===== config.mk =====
export PLATFORM = asap7
export DESIGN_NAME = sos_sample_driver_flat
export DESIGN_NICKNAME = d
export VERILOG_FILES = /design/src/rtl/sos_sample_driver_if.sv /design/src/rtl/sos_sample_driver.sv /design/src/flat_wrapper.sv
export SDC_FILE = /design/constraint.sdc
export NUM_CORES = 1
export LEC_CHECK = 0
export BUFFER_PORTS_ARGS = -buffer_cell BUFx2_ASAP7_75t_R
export CAP_MARGIN = 20
export CORE_MARGIN = 1.2
export CORE_UTILIZATION = 37
export CORNER = BC
export CTS_CLUSTER_DIAMETER = 15
export DETAILED_ROUTE_END_ITERATION = 8
export PLACE_DENSITY = 0.55
export SLEW_MARGIN = 20
export SYNTH_ARGS = -nofsm -noshare
export SYNTH_HDL_FRONTEND = slang
export SYNTH_SLANG_ARGS = --single-unit

===== constraint.sdc =====
# times in ps, capacitances in fF
create_clock -name clk -period 295 [get_ports clk]
set_input_delay 14.75 -clock clk [delete_from_list [all_inputs] [get_ports clk]]
set_output_delay 14.75 -clock clk [all_outputs]
set_load 0.5 [all_outputs]

===== src/rtl/sos_sample_driver_if.sv =====
`default_nettype none
// ============================================================================
// Module   : sos_sample_driver_if
// Brief    : Input stream, filter handshake and output stream of the biquad
//            sample driver, bundled with driver/environment views.
// Revision : 1.0 - initial release
// ============================================================================
interface sos_sample_driver_if #(
    parameter int DATA_SIZE = 24
);
    logic [DATA_SIZE-1:0] in_data;
    logic                 in_valid;
    logic                 in_ready;
    logic [DATA_SIZE-1:0] flt_data_in;
    logic                 flt_sample_trig;
    logic                 flt_filter_done;
    logic [DATA_SIZE-1:0] flt_data_out;
    logic [DATA_SIZE-1:0] out_data;
    logic                 out_valid;
    logic                 out_ready;
    logic                 timeout_err;
    logic                 busy;

    // Driver side
    modport master (
        input  in_data, in_valid, flt_filter_done, flt_data_out, out_ready,
        output in_ready, flt_data_in, flt_sample_trig, out_data, out_valid,
               timeout_err, busy
    );

    // Sample source, filter and downstream consumer
    modport slave (
        output in_data, in_valid, flt_filter_done, flt_data_out, out_ready,
        input  in_ready, flt_data_in, flt_sample_trig, out_data, out_valid,
               timeout_err, busy
    );
endinterface
`default_nettype wire


===== src/rtl/sos_sample_driver.sv =====
`default_nettype none
// ============================================================================
// Module   : sos_sample_driver
// Brief    : FIFO-buffered sequencer that triggers one filter_sos computation
//            per sample and streams the captured results out.
// Revision : 1.0 - initial release
// ============================================================================
module sos_sample_driver #(
    parameter int DATA_SIZE  = 24,
    parameter int FIFO_DEPTH = 4,
    parameter int TIMEOUT    = 8
) (
    input  wire logic           clk,
    input  wire logic           reset,
    sos_sample_driver_if.master bus
);
    localparam int c_PTR_W = $clog2(FIFO_DEPTH);
    localparam int c_CNT_W = $clog2(FIFO_DEPTH + 1);
    localparam int c_TO_W  = $clog2(TIMEOUT + 1);

    typedef enum logic [1:0] {
        S_IDLE      = 2'd0,
        S_TRIG      = 2'd1,
        S_WAIT_DONE = 2'd2,
        S_CAPTURE   = 2'd3
    } state_t;

    state_t               r_state;
    logic [DATA_SIZE-1:0] r_mem [FIFO_DEPTH];
    logic [c_PTR_W-1:0]   r_wr_ptr;
    logic [c_PTR_W-1:0]   r_rd_ptr;
    logic [c_CNT_W-1:0]   r_count;
    logic [c_TO_W-1:0]    r_to_cnt;
    logic [DATA_SIZE-1:0] r_flt_data_in;
    logic                 r_trig;
    logic [DATA_SIZE-1:0] r_out_data;
    logic                 r_out_valid;
    logic                 r_timeout_err;

    logic w_in_ready;
    logic w_empty;
    logic w_push;
    logic w_pop;
    logic w_load;

    // Ready comes only from the registered count: a full FIFO refuses a push
    // even when the FSM pops in the same cycle.
    assign w_in_ready = (r_count != c_CNT_W'(FIFO_DEPTH));
    assign w_empty    = (r_count == '0);
    assign w_push     = bus.in_valid && w_in_ready;
    assign w_pop      = (r_state == S_IDLE) && !w_empty;
    assign w_load     = (r_state == S_CAPTURE) && (!r_out_valid || bus.out_ready);

    always_ff @(posedge clk) begin
        if (w_push) begin
            r_mem[r_wr_ptr] <= bus.in_data;
        end
    end

    always_ff @(posedge clk or negedge reset) begin
        if (!reset) begin
            r_wr_ptr <= '0;
            r_rd_ptr <= '0;
            r_count  <= '0;
        end else begin
            if (w_push) begin
                r_wr_ptr <= r_wr_ptr + c_PTR_W'(1);
            end
            if (w_pop) begin
                r_rd_ptr <= r_rd_ptr + c_PTR_W'(1);
            end
            case ({w_push, w_pop})
                2'b10:   r_count <= r_count + c_CNT_W'(1);
                2'b01:   r_count <= r_count - c_CNT_W'(1);
                default: r_count <= r_count;
            endcase
        end
    end

    always_ff @(posedge clk or negedge reset) begin
        if (!reset) begin
            r_state       <= S_IDLE;
            r_to_cnt      <= '0;
            r_flt_data_in <= '0;
            r_trig        <= 1'b0;
            r_timeout_err <= 1'b0;
        end else begin
            case (r_state)
                S_IDLE: begin
                    if (!w_empty) begin
                        r_flt_data_in <= r_mem[r_rd_ptr];
                        r_trig        <= 1'b1;
                        r_state       <= S_TRIG;
                    end
                end
                S_TRIG: begin
                    r_trig   <= 1'b0;
                    r_to_cnt <= '0;
                    r_state  <= S_WAIT_DONE;
                end
                S_WAIT_DONE: begin
                    if (bus.flt_filter_done) begin
                        r_state <= S_CAPTURE;
                    end else if (r_to_cnt == c_TO_W'(TIMEOUT - 1)) begin
                        // The sample is dropped; the filter is not re-armed.
                        r_timeout_err <= 1'b1;
                        r_state       <= S_IDLE;
                    end else begin
                        r_to_cnt <= r_to_cnt + c_TO_W'(1);
                    end
                end
                S_CAPTURE: begin
                    if (w_load) begin
                        r_state <= S_IDLE;
                    end
                end
                default: r_state <= S_IDLE;
            endcase
        end
    end

    // A capture load wins over a simultaneous downstream acceptance.
    always_ff @(posedge clk or negedge reset) begin
        if (!reset) begin
            r_out_data  <= '0;
            r_out_valid <= 1'b0;
        end else if (w_load) begin
            r_out_data  <= bus.flt_data_out;
            r_out_valid <= 1'b1;
        end else if (r_out_valid && bus.out_ready) begin
            r_out_valid <= 1'b0;
        end
    end

    assign bus.in_ready        = w_in_ready;
    assign bus.flt_data_in     = r_flt_data_in;
    assign bus.flt_sample_trig = r_trig;
    assign bus.out_data        = r_out_data;
    assign bus.out_valid       = r_out_valid;
    assign bus.timeout_err     = r_timeout_err;
    assign bus.busy            = (r_state != S_IDLE) || !w_empty || r_out_valid;
endmodule
`default_nettype wire


===== src/flat_wrapper.sv =====
// flat-port wrapper written by rule: the top's interface ports become plain ports
module sos_sample_driver_flat 
#(
    parameter int DATA_SIZE  = 24,
    parameter int FIFO_DEPTH = 4,
    parameter int TIMEOUT    = 8
)
  (clk, reset, bus_in_data, bus_in_valid, bus_flt_filter_done, bus_flt_data_out, bus_out_ready, bus_in_ready, bus_flt_data_in, bus_flt_sample_trig, bus_out_data, bus_out_valid, bus_timeout_err, bus_busy);
  sos_sample_driver_if #(.DATA_SIZE(DATA_SIZE)) bus_i ();
  input  wire logic clk;
  input  wire logic reset;
  input wire logic [$bits(bus_i.in_data)-1:0] bus_in_data;
  input wire logic [$bits(bus_i.in_valid)-1:0] bus_in_valid;
  input wire logic [$bits(bus_i.flt_filter_done)-1:0] bus_flt_filter_done;
  input wire logic [$bits(bus_i.flt_data_out)-1:0] bus_flt_data_out;
  input wire logic [$bits(bus_i.out_ready)-1:0] bus_out_ready;
  output wire logic [$bits(bus_i.in_ready)-1:0] bus_in_ready;
  output wire logic [$bits(bus_i.flt_data_in)-1:0] bus_flt_data_in;
  output wire logic [$bits(bus_i.flt_sample_trig)-1:0] bus_flt_sample_trig;
  output wire logic [$bits(bus_i.out_data)-1:0] bus_out_data;
  output wire logic [$bits(bus_i.out_valid)-1:0] bus_out_valid;
  output wire logic [$bits(bus_i.timeout_err)-1:0] bus_timeout_err;
  output wire logic [$bits(bus_i.busy)-1:0] bus_busy;
  assign bus_i.in_data = bus_in_data;
  assign bus_i.in_valid = bus_in_valid;
  assign bus_i.flt_filter_done = bus_flt_filter_done;
  assign bus_i.flt_data_out = bus_flt_data_out;
  assign bus_i.out_ready = bus_out_ready;
  assign bus_in_ready = bus_i.in_ready;
  assign bus_flt_data_in = bus_i.flt_data_in;
  assign bus_flt_sample_trig = bus_i.flt_sample_trig;
  assign bus_out_data = bus_i.out_data;
  assign bus_out_valid = bus_i.out_valid;
  assign bus_timeout_err = bus_i.timeout_err;
  assign bus_busy = bus_i.busy;
  sos_sample_driver #(.DATA_SIZE(DATA_SIZE), .FIFO_DEPTH(FIFO_DEPTH), .TIMEOUT(TIMEOUT)) u_core (.clk(clk), .reset(reset), .bus(bus_i));
endmodule

# Yosys cells after proc, flatten, opt, wreduce, memory -nomap -nowiden
# Memories as Yosys holds them, arrays and structs flattened. A register that Yosys moved wholly into a read port is not among the register bits.
# Index checks and enable logic that the tools add are counted.
# word_totals
ff_bits	40
ramBits	96
inputBits	53
out_inout_bits	53
word_cells	66
n_memories	1
# memory_table
memory	words	width	read_ports	rd_ports_with_merged_regs	write_ports	line_no	source
u_core.r_mem	4	24	1	1	1	sos_sample_driver.sv:29	logic [DATA_SIZE-1:0] r_mem [FIFO_DEPTH];
# classes
add_sub_neg	5
n_eq_ne	12
muxes	15
bitwise	2
reduce_logical	22
# ops
op	n
2-bit nonzero test	5
3-bit AND reduction	3
2-bit 2-to-1 mux	4
4-bit 2-to-1 mux	2
2-bit case mux with 4 select lines	1
4-bit case mux with 2 select lines	1
2-bit == test, second input constant	3
2-bit inequality test, second input constant	3
3-bit case mux with 2 select lines	1
1-bit 2-to-1 mux	5
2-bit by 1-bit adder with 2-bit output, second input constant	2
4-bit by 1-bit adder with 4-bit output, second input constant	1
2-bit by 1-bit == test with 1-bit output, second input constant	2
4-bit by 3-bit == test with 1-bit output, second input constant	1
1-bit logical AND	4
2-bit AND reduction	2
3-bit by 1-bit adder with 3-bit output, second input constant	1
1-bit logical NOT	3
3-bit logical NOT	1
1-bit logical OR	3
3-bit by 2-bit inequality test with 1-bit output, second input constant	1
3-bit inequality test, second input constant	1
3-bit by 1-bit subtractor with 3-bit output, second input constant	1
2-bit logical NOT	1
3 further kinds	4

# Logic depth before layout (Yosys ltp)
# Gate-level depths: netlist of run 1.
# depth
ltp_word	5
mapped_depth	7
ltp_nobuf	4

# Worst setup path after synthesis of run 1
# Ideal clock, no wire load.
# synth_path
path_kind	reg-to-reg
startpoint	reg u_core.r_count[0]
endpoint	mem u_core.r_mem[1][3]
setup_time_ps	15.2
arrival_ps	165.3
required_ps	279.8
setup_slack_ps	114.6
stages_incl_launch_ff	7
path_buffers	2
period_less_slack_ps	180.4
path_cell_list	DFFASRHQNx1 -> NAND2x2 -> OA211x2 -> BUFx3 -> BUFx3 -> AND3x1 -> AO21x1
# synth_between
elab_chain_len	4
# synth_lines
item	line_no	source
from (decl)	sos_sample_driver.sv:32	logic [c_CNT_W-1:0] r_count;
from (signal assigned)	sos_sample_driver.sv:73	2'b10: r_count <= r_count + c_CNT_W'(1);
from (signal assigned)	sos_sample_driver.sv:74	2'b01: r_count <= r_count - c_CNT_W'(1);
from (signal assigned)	sos_sample_driver.sv:75	default: r_count <= r_count;
3-bit inequality test	sos_sample_driver.sv:48	assign w_in_ready = (r_count != c_CNT_W'(FIFO_DEPTH));
1-bit logical AND	sos_sample_driver.sv:50	assign w_push = bus.in_valid && w_in_ready;
1-bit 2-to-1 mux	sos_sample_driver.sv:55	if (w_push) begin
1-bit 2-to-1 mux (implied by the code)	sos_sample_driver.sv:56	r_mem[r_wr_ptr] <= bus.in_data;
to (decl)	sos_sample_driver.sv:29	
# No other way between the ends.

# Worst setup path in the final report of run 1
# layout_path
startpoint	reg u_core.r_state[0]
endpoint	reg u_core.r_out_data[3], in the netlist u_core.bus.out_data[3]
# layout_between
elab_chain_len	2
# layout_lines
item	line_no	source
from (decl)	sos_sample_driver.sv:28	state_t r_state;
from (signal assigned)	sos_sample_driver.sv:82	r_state <= S_IDLE;
from (signal assigned)	sos_sample_driver.sv:93	r_state <= S_TRIG;
from (signal assigned)	sos_sample_driver.sv:99	r_state <= S_WAIT_DONE;
2-bit == test	sos_sample_driver.sv:52	assign w_load = (r_state == S_CAPTURE) && (!r_out_valid || bus.out_ready);
1-bit logical AND	sos_sample_driver.sv:52	
to (signal assigned)	sos_sample_driver.sv:128	r_out_data <= bus.flt_data_out;
to (decl)	sos_sample_driver.sv:36	logic [DATA_SIZE-1:0] r_out_data;
# No other way between the ends.
# A chain may end at the register's enable or synchronous reset.

==> out/results.ini, run 1 <==
[worst_setup_path]
end_kind=flop
crit_type=flop to flop
worst_setup_path_start_kind=flop
path_max_fanout=26
cpMostUsedCell=NOR2x1
crit_required_ps=345
cpMaxStageDelayCell=DFFASRHQNx1
slowest_delay_ps=69
r2r.worst_path.cells=6
arrival_ps=271
crit_chain=NOR2x1 > OA21x2 > BUFx6f > NOR2x1 > AO21x1 > BUFx2

[finish]
layout-drive-gt1-share_pct=39.9
antennaDiodeCount=0
utilization_pct=48.3
n_fill_cell=1516
fin_nets=1205
syn2layout_area_growth_pct=28.9

[logic_synthesis]
syn_inst=804
syn_avg_cell_area_um2=0.131
synth_area_um2=106
ys_ff_latch=160
ys_seq_area_share_pct=49.5
yosysTopAreaCell=DFFHQNx1
yosys-top-cells-area=DFFHQNx1 (26%), DFFASRHQNx1 (23%), AO21x1 (9.8%)
synth_top_area_share_pct=26.5
yosys_warnings=1
yosys_most_used_dff=DFFHQNx1
synthDistinctLibCells=28
ys_async_sr_fraction_pct=40.0

[timing]
slew_violations=0
skew_ps=5.85
hold_viol_final=0
slew_headroom_pct=58.0
period_needed_ps=222
setup_viol=0
worst_slew_pin_slew_ps=134
fmaxAchievable_mhz=4510
rsz0062_at_grt=false
finalCritPeriodShare_pct=75.1
finalSetupTns_ps=0

[power_and_ir_drop]
sw_frac_of_total_pct=33.6
seqPwrFrac_pct=37.4
pwr-share-comb_pct=46.7
clkPwrFrac_pct=16.0
power_density_mw_per_mm2=35100
vdd_drop_max_mv=7.53
p_int_mw=3.18
leakagePower_nw=73.3
p_switching_mw=1.61

[clock_network]
cts_made_buffers=17
clkLatencyLatePin_ps=64
cts_tree=done
clock_sinks=160
htree_levels=4
cts_buffer_depth=2
cts_resized=0
cts_hold_buf=195
cts_root_buf=BUFx4
clkTransAtPathRegs_ps=13
cts_setup_buffers=0

[drt]
drc=0
drtIter0Drc=180
drt_wl_total_um=2390
ant_nets=0
drt_first_pass_iters=3
wl_per_cell_um=1.86
vias=8061
via_per_inst=6.25

[placed_design]
dp_hpwl_um=1450
io_buffers=105
gp_congestion=0.536

[grt]
grt-ovfl-total=0
grt_pass1_vias=7305
grt_pass1_wl_um=3710
grt_usage_pct=7.79
grt_max_degree=68

[floorplan]
chipWidth_um=19.3
placementRows=62
initial_core_util_pct=37.5
ios=106
die_area_um2=372
fp.dieH_um=19.3
coreArea_um2=282

[min_path]
hold_path.class=primary input to async pin

[job]
cap_violations=0

[status]
status=finished clean

## worst max-delay path, delay by kind of cell, from the launching register on
kind                   cells  cell delay [ps]
flip-flops                 1               69
AO/OA/AOI/OAI              2               54
buffers and inverters      2               46
AND/OR/NAND/NOR            2               29
## layer usage
layer  vias to the layer above  part of all wire (%)  GRT usage (%)  routed length [µm]
M7                           -                     0              0                   0
M6                           0                     0              0                   0
M1                        3230                     -              -                   -
M5                           0                   1.7           1.55                  40
M3                         351                    48           15.9                1150
M2                        4428                    42           18.3                1020
M4                          52                   8.0           2.21                 192
## power by group through the flow
stage / Combinational (mW) / Clock [mW] / Sequential (mW)
final: 2.23 / 0.765 / 1.79
after global routing: 2.35 / 0.797 / 1.81
after CTS: 2.23 / 0.770 / 1.79
after detailed placement: 2.02 / 0 / 1.81
after global placement: 2.01 / 0 / 1.81
after floorplan: 1.76 / 0 / 1.77
## worst paths after layout
kind	slack, ps	start	end
min in group clk	3	bus_flt_filter_done	u_core.r_to_cnt[1]
max	73	u_core.r_state[0]	u_core.bus.out_data[3]
min	2	reset	u_core.r_to_cnt[2]
min reg2reg	38	u_core.bus.timeout_err	u_core.bus.timeout_err
max reg2reg	73	u_core.r_state[0]	u_core.bus.out_data[3]
max in group asynchronous	267	reset	u_core.bus.flt_data_in[9]
## registers in the layout (all words and copies together) (netlist names)
register,count
u_core.r_rd_ptr,2
u_core.r_to_cnt,4
u_core.bus.flt_sample_trig,1
u_core.r_mem,96
u_core.r_state,2
u_core.bus.out_data,24
u_core.r_count,3
u_core.bus.flt_data_in,24
u_core.bus.out_valid,1
u_core.r_wr_ptr,2
u_core.bus.timeout_err,1
## placed cells by master (no fill, tap or decap), drive strengths merged
master and n:
BUF 344, INV 146, AO21 128, DFFHQN 96, NOR2 78, DFFASRHQN 64
TIEHI 64, AND3 55, OA211 55, NAND2 55, OA21 34, OR3 26
OR2 4, XNOR2 4, AND2 3, OR4 3, OAI21 2, AND4 1
AOI21 1, NOR3 1, OR5 1
## logic make-up after synthesis
kind of cell              Yosys count  synth area share (%)
and+or+nand+nor                   227                  19.1
AOI/OAI and AO/OA                 220                  20.4
buffers and inverters             192                  10.4
DFF                               160                  49.5
xor gates and xnor gates            4                 0.607
other                               1                0.0414
## synth_stat cells (5+ instances only)
| cell type | number |
|---|---|
| INVx1 | 138 |
| AO21x1 | 118 |
| DFFHQNx1 | 96 |
| NOR2x1 | 78 |
| DFFASRHQNx1 | 64 |
| AND3x1 | 55 |
| OA211x2 | 55 |
| NAND2x1 | 52 |
| OA21x2 | 34 |
| OR3x1 | 26 |
| BUFx2 | 23 |
| BUFx3 | 21 |
| AO21x2 | 10 |
| BUFx6f | 5 |
## stage by stage
stage,instances,setup WS (ps),area [µm²],hold WS (ps),total power [mW]
after CTS,1283,71.3,136,0.129,4.79
after detailed placement,1056,75.8,116,22.6,3.83
after global placement,1056,79.4,116,22.9,3.82
after global routing,1289,63.6,136,0.183,4.96
final,1289,73.5,136,2.39,4.79
after floorplan,867,115,108,-2.15,3.53
## final cells by class
class	count	area, µm²	area share (%)
Sequential cell	160	52.3	38.4
Multi-Input combinational cell	451	42.4	31.1
Timing Repair Buffer	319	23.9	17.5
Inverter	139	6.09	4.47
Clock buffer	25	4.64	3.40
Tap cell	124	3.62	2.65
Tie cell	64	2.80	2.05
Clock inverter	7	0.569	0.417
Power figures use the tool's default switching activity.
==> run 2, diff against run 1 <==
--- a/config.mk
+++ b/config.mk
@@ -5,6 +5,7 @@
 export SDC_FILE = /design/constraint.sdc
 export NUM_CORES = 1
 export LEC_CHECK = 0
+export ABC_AREA = 1
 export BUFFER_PORTS_ARGS = -buffer_cell BUFx2_ASAP7_75t_R
 export CAP_MARGIN = 20
 export CORE_MARGIN = 1.2
==> constraint.sdc (replaced) <==
# times in ps, capacitances in fF
create_clock -name clk -period 210 [get_ports clk]
set_input_delay 10.5 -clock clk [delete_from_list [all_inputs] [get_ports clk]]
set_output_delay 10.5 -clock clk [all_outputs]
set_load 0.5 [all_outputs]
==> run 2 against run 1 <==
  * Maximum frequency rose by 9.0%
  * Die area rose by 6.3%
  * Sequential power is 30% higher
  * Global-route usage down 0.67 points
  * Largest cell class unchanged
==> out/results.ini, run 2 <==
[worst_setup_path]
arrival_ps=258
critPathLaunch=u_core.r_count[2]
cp.buffers_inverters=3
crit_family=buffers and inverters
slowest_delay_ps=47
worst_setup_path_start_kind=flop
cpMaxStageDelayCell=DFFASRHQNx1
crit_required_ps=265
end_kind=flop
r2r-start=u_core.r_count[2]
path_max_fanout=26
crit_type=flop to flop
cpMostUsedCell=OAI21x1
crit_chain=BUFx3 > OAI21x1 > NOR2x2 > NAND2x2 > BUFx6f > NAND2x1 > OAI21x1 > BUFx2

[finish]
final_common_cell=BUFx2
syn2layout_area_growth_pct=29.0
fin_nets=1298
layout-drive-gt1-share_pct=33.5
mostFrequentLayoutCells=BUFx2 (296), INVx1 (189), NAND2x1 (141)
largest_reg_flops=96
top_register=u_core.r_mem
antennaDiodeCount=0
fin_cells=1386
n_fill_cell=1599

[floorplan]
die_area_um2=396
ios=106
fp.dieH_um=19.9
placementRows=64
chipWidth_um=19.9
coreArea_um2=301
initial_core_util_pct=37.6

[clock_network]
cts_made_buffers=17
cts_root_buf=BUFx4
cts_tree=done
clkLatencyLatePin_ps=63
cts_buffer_depth=2
clock_sinks=160
clkTransAtPathRegs_ps=13
htree_levels=4

[min_path]
hold_path.class=primary input to flop
hp-start=bus_in_data[22]

[placed_design]
gp_congestion=0.533
dp_hpwl_um=1430
io_buffers=105
dpl_worst_slack_ps=15.3
dp.cells=1153

[timing]
skew_ps=4.04
worst_slew_pin_slew_ps=97.4
period_needed_ps=203
hold_slack_ps=1.25
slew_violations=0
layout_setup_ws_ps=6.70
finalCritPeriodShare_pct=96.8
setup_viol=0
hold_viol_final=0
slew_headroom_pct=69.6
rsz0062_at_grt=false
fmaxAchievable_mhz=4920
finalSetupTns_ps=0

[logic_synthesis]
syn_inst=878
synthDistinctLibCells=23
synth_top_area_share_pct=24.7
synth_comb_area_leader=compound AO/OA/AOI/OAI gates
syn_avg_cell_area_um2=0.129
ys_ff_latch=160
yosys_warnings=1
synth.most_common_cell=INVx1
ys_seq_area_share_pct=46.1
yosys_most_used_dff=DFFHQNx1
synth_compound_area_share_pct=25.0
yosysTopAreaCell=DFFHQNx1
synth_commonest_cells=INVx1 (191), NAND2x1 (143), OAI21x1 (117)
yosys.area_share.simple_pct=16.5
synthAdderAreaFrac_pct=0
yosys-top-cells-area=DFFHQNx1 (25%), DFFASRHQNx1 (21%), OAI21x1 (12%)
ys_async_sr_fraction_pct=40.0
synth_area_um2=113
synth_xor_xnor_area_share_pct=0.850

[grt]
grt_pass1_vias=7580
grt_util_m4_pct=2.13
grt_util_m3_pct=13.3
grt_pass1_wl_um=3650
grt-ovfl-total=0
use_m2_pct=18.1
grt_max_degree=58
top_usage_layer=M2
grt_usage_pct=7.13

[drt]
via_per_inst=5.84
vias=8099
drtIter0Drc=131
drt_wl_total_um=2240
ant_nets=0
wl_per_cell_um=1.62
drt_first_pass_iters=3
drc=0

[power_and_ir_drop]
vdd_drop_max_mv=11.6
power_density_mw_per_mm2=47100
power_mw=6.89
leakagePower_nw=76.4

[status]
status=finished clean

[job]
cap_violations=0

[run 2: cell types whose count changed in the layout (fill, tap and decap cells not counted), sizes merged, moves of 26 or more]
cell / previous run / this run
AND3: 55 / 26
AO21: 128 / 73
AOI21: 1 / 34
INV: 146 / 200
NAND2: 55 / 146
NOR2: 78 / 33
OA211: 55 / 0
OAI21: 2 / 117
OR3: 26 / 0
[run 2: tightest hold or removal path: stages]
cell and delay, ps:
BUFx2 10, BUFx2 12, BUFx2 12, INVx1 5, BUFx2 18, OAI21x1 7
[run 2: layout make-up]
type	count	area (µm²)	area share, %
clock inverter	11	1.49	1.02
tie	64	2.80	1.92
sequential	160	52.3	35.8
clock buffer	21	4.29	2.93
multi-input combinational	480	48.0	32.9
inverter	191	8.38	5.74
timing repair buffer	331	25.1	17.2
tap	128	3.73	2.56
[run 2: cells by family after synthesis]
group / Yosys count
flip-flops: 160
AND/OR/NAND/NOR: 209
other: 1
AO/OA/AOI/OAI: 265
buffers and inverters: 237
XOR/XNOR: 6
[run 2: worst paths after layout]
path / depth (start not counted) / slack, ps / to
min in group asynchronous: 6 / 5 / u_core.bus.timeout_err
setup reg to reg: 8 / 7 / u_core.r_mem[3][8]
setup / recovery: 8 / 7 / u_core.r_mem[3][8]
hold reg to reg: 1 / 38 / u_core.bus.flt_sample_trig
hold / removal: 6 / 1 / u_core.r_mem[1][22]
max in group asynchronous: 5 / 173 / u_core.r_wr_ptr[1]
[run 2: routing by layer]
| metal | share of wire (%) | routed length [µm] | vias up |
|---|---|---|---|
| M7 | 0 | 0 | - |
| M2 | 46 | 1020 | 4372 |
| M6 | 0 | 0 | 0 |
| M5 | 1.6 | 35 | 0 |
| M1 | - | - | 3371 |
| M3 | 45 | 1010 | 312 |
| M4 | 7.8 | 175 | 44 |
[run 2: stage by stage]
stage | utilization (%) | instance area, µm²
after global placement | 41.6 | 125
after floorplan | - | 116
after global routing | 48.5 | 146
final | 48.5 | 146
after CTS | 48.3 | 146
after detailed placement | 41.6 | 125
[run 2: power by group]
part           total [mW]  switching [mW]  internal (mW)
sequential           2.33           0.243           2.09
clock                1.10           0.491          0.609
combinational        3.45            1.92           1.53
[run 2: timing repair]
action | 4_1_cts | 5_1_grt
resized for setup | 1 | 2
pin swaps | 0 | 1
setup buffers | 5 | 5
endpoints found under the hold margin | 154 | 0
hold buffers | 191 | 0
endpoints found under the setup margin | 1 | 1
==> run 3, diff against run 2 <==
--- a/config.mk
+++ b/config.mk
@@ -5,7 +5,6 @@
 export SDC_FILE = /design/constraint.sdc
 export NUM_CORES = 1
 export LEC_CHECK = 0
-export ABC_AREA = 1
 export BUFFER_PORTS_ARGS = -buffer_cell BUFx2_ASAP7_75t_R
 export CAP_MARGIN = 20
 export CORE_MARGIN = 1.2
==> run 3 against run 2 <==
  * Non-clock buffer count increased by 23
  * Core utilization increased by 1.2 points
  * Cell area decreased by 4.2%
  * Die area decreased by 5.9%
  * Global-route usage increased by 0.59 points
  * Clock-buffer cell count decreased by 4
  * Total power decreased by 1.5%
  * Wire length increased by 5.1%
  * Setup slack improved by 2.0 ps
  * Clock power decreased by 7%
  * Largest cell class unchanged
  * Sequential cell count unchanged
  * Register-to-register slack improved by 9 ps
  * Critical endpoint is now bus_busy
==> out/results.ini, run 3 (synthesis gave the netlist of run 1 again) <==
[floorplan]
initial_core_util_pct=37.5
chipWidth_um=19.3
placementRows=62
coreArea_um2=282
ios=106
die_area_um2=372
fp.dieH_um=19.3

[timing]
fmaxAchievable_mhz=4970
finalCritPeriodShare_pct=95.9
slew_violations=0
rsz0062_at_grt=false
period_needed_ps=201
setup_viol=0
slew_headroom_pct=76.7
hold_viol_final=0
finalSetupTns_ps=0
layout_setup_ws_ps=8.67
skew_ps=4.25
worst_slew_pin_slew_ps=74.7

[power_and_ir_drop]
vdd_drop_max_mv=13.5
leakagePower_nw=75.7
power_density_mw_per_mm2=48400
power_mw=6.78

[job]
cap_violations=0

[finish]
antennaDiodeCount=0
top_register=u_core.r_mem
syn2layout_area_growth_pct=32.5
largest_reg_flops=96
fin_nets=1240
utilization_pct=49.6
mostFrequentLayoutCells=BUFx2 (321), INVx1 (138), AO21x1 (118)
final_common_cell=BUFx2
design_area_um2=140
layout-drive-gt1-share_pct=41.7

[grt]
grt-ovfl-total=0
grt_pass1_wl_um=3660
grt_pass1_vias=7321
grt_usage_pct=7.72
grt_max_degree=47

[placed_design]
io_buffers=105
dpl-instance-area_um2=118
dpl_worst_slack_ps=17.2
gp_congestion=0.540
dp_hpwl_um=1540

[worst_setup_path]
critPathLaunch=u_core.r_count[0]
crit_type=flop to primary output
crit_required_ps=200
arrival_ps=191
r2r-start=u_core.r_state[1]
path_max_fanout=3
worst_setup_path_start_kind=flop
end_kind=primary output

[clock_network]
cts_tree=done
cts_resized=0
clkTransAtPathRegs_ps=13
clkLatencyLatePin_ps=63
cts_root_buf=BUFx4
htree_levels=4
clock_sinks=160
cts_made_buffers=17
cts_buffer_depth=2

[drt]
vias=8047
drtIter0Drc=166
wl_per_cell_um=1.78
drt_first_pass_iters=3
drc=0
via_per_inst=6.08
ant_nets=0
drt_wl_total_um=2360

[status]
status=finished clean

[min_path]
hold_path.class=primary input to flop
hp-start=bus_in_data[11]

## run 3: cell count changes in the layout (fill, tap and decap cells not counted), sizes merged, moves of 4 or more
| cell | delta |
|---|---|
| OAI21 | -115 |
| NAND2 | -91 |
| AO21 | +55 |
| OA211 | +55 |
| INV | -50 |
| NOR2 | +45 |
| AOI21 | -33 |
| AND3 | +29 |
| OR3 | +26 |
| BUF | +19 |
| OA21 | -6 |
| XOR2 | -5 |
| OR2 | +4 |
## run 3: per-layer routing
layer | global-route usage (%) | vias to the layer above | routed length (µm)
M4 | 1.98 | 53 | 153
M2 | 19.1 | 4369 | 1070
M1 | - | 3300 | -
M7 | 0 | - | 0
M5 | 1.71 | 0 | 49
M3 | 14.9 | 325 | 1080
M6 | 0 | 0 | 0
## run 3: power breakdown
| group | switching, mW | total (mW) | internal [mW] | leakage (nW) |
|---|---|---|---|---|
| clock network | 0.519 | 1.02 | 0.505 | 4.41 |
| logic | 1.45 | 3.26 | 1.80 | 48.8 |
| registers | 0.370 | 2.50 | 2.13 | 22.5 |
## run 3: path summary, 6_finish.rpt
check	to	slack, ps	depth (start not counted)
worst min-delay path	u_core.r_mem[0][11]	3	5
min in group asynchronous	u_core.bus.flt_sample_trig	10	6
max in group asynchronous	u_core.r_wr_ptr[0]	171	6
worst max-delay path	bus_busy	9	5
worst max register to register	u_core.bus.out_data[15]	16	6
worst min register to register	u_core.bus.timeout_err	38	1
## run 3: layout make-up
class	instances	area, µm²
inverters	139	6.09
well taps	124	3.62
repair buffers	354	27.1
clock inverters	15	2.36
flip-flops and latches	160	52.3
multi-input cells	451	42.4
fillers	1535	142
clock buffers	17	3.37
tie cells	64	2.80
## run 3: worst max-delay path, stage by stage, from the launching register on
cell and delay, ps:
DFFASRHQNx1 51, AND3x1 25, BUFx3 16, AND3x1 18, INVx1 6, BUFx2 13
## run 3: metrics by stage
stage,cells,hold WS [ps]
detailed placement,1075,21.1
finish,1324,2.60
floorplan,867,-6.40
CTS,1320,0.0951
global route,1324,0.0538
global placement,1075,21.0
## run 3: what timing repair did
item / 4_1_cts / 5_1_grt
hold endpoints to repair: 167 / 14
hold buffers: 212 / 4
setup buffers: 1 / 0
endpoints found under the setup margin: 1 / 0
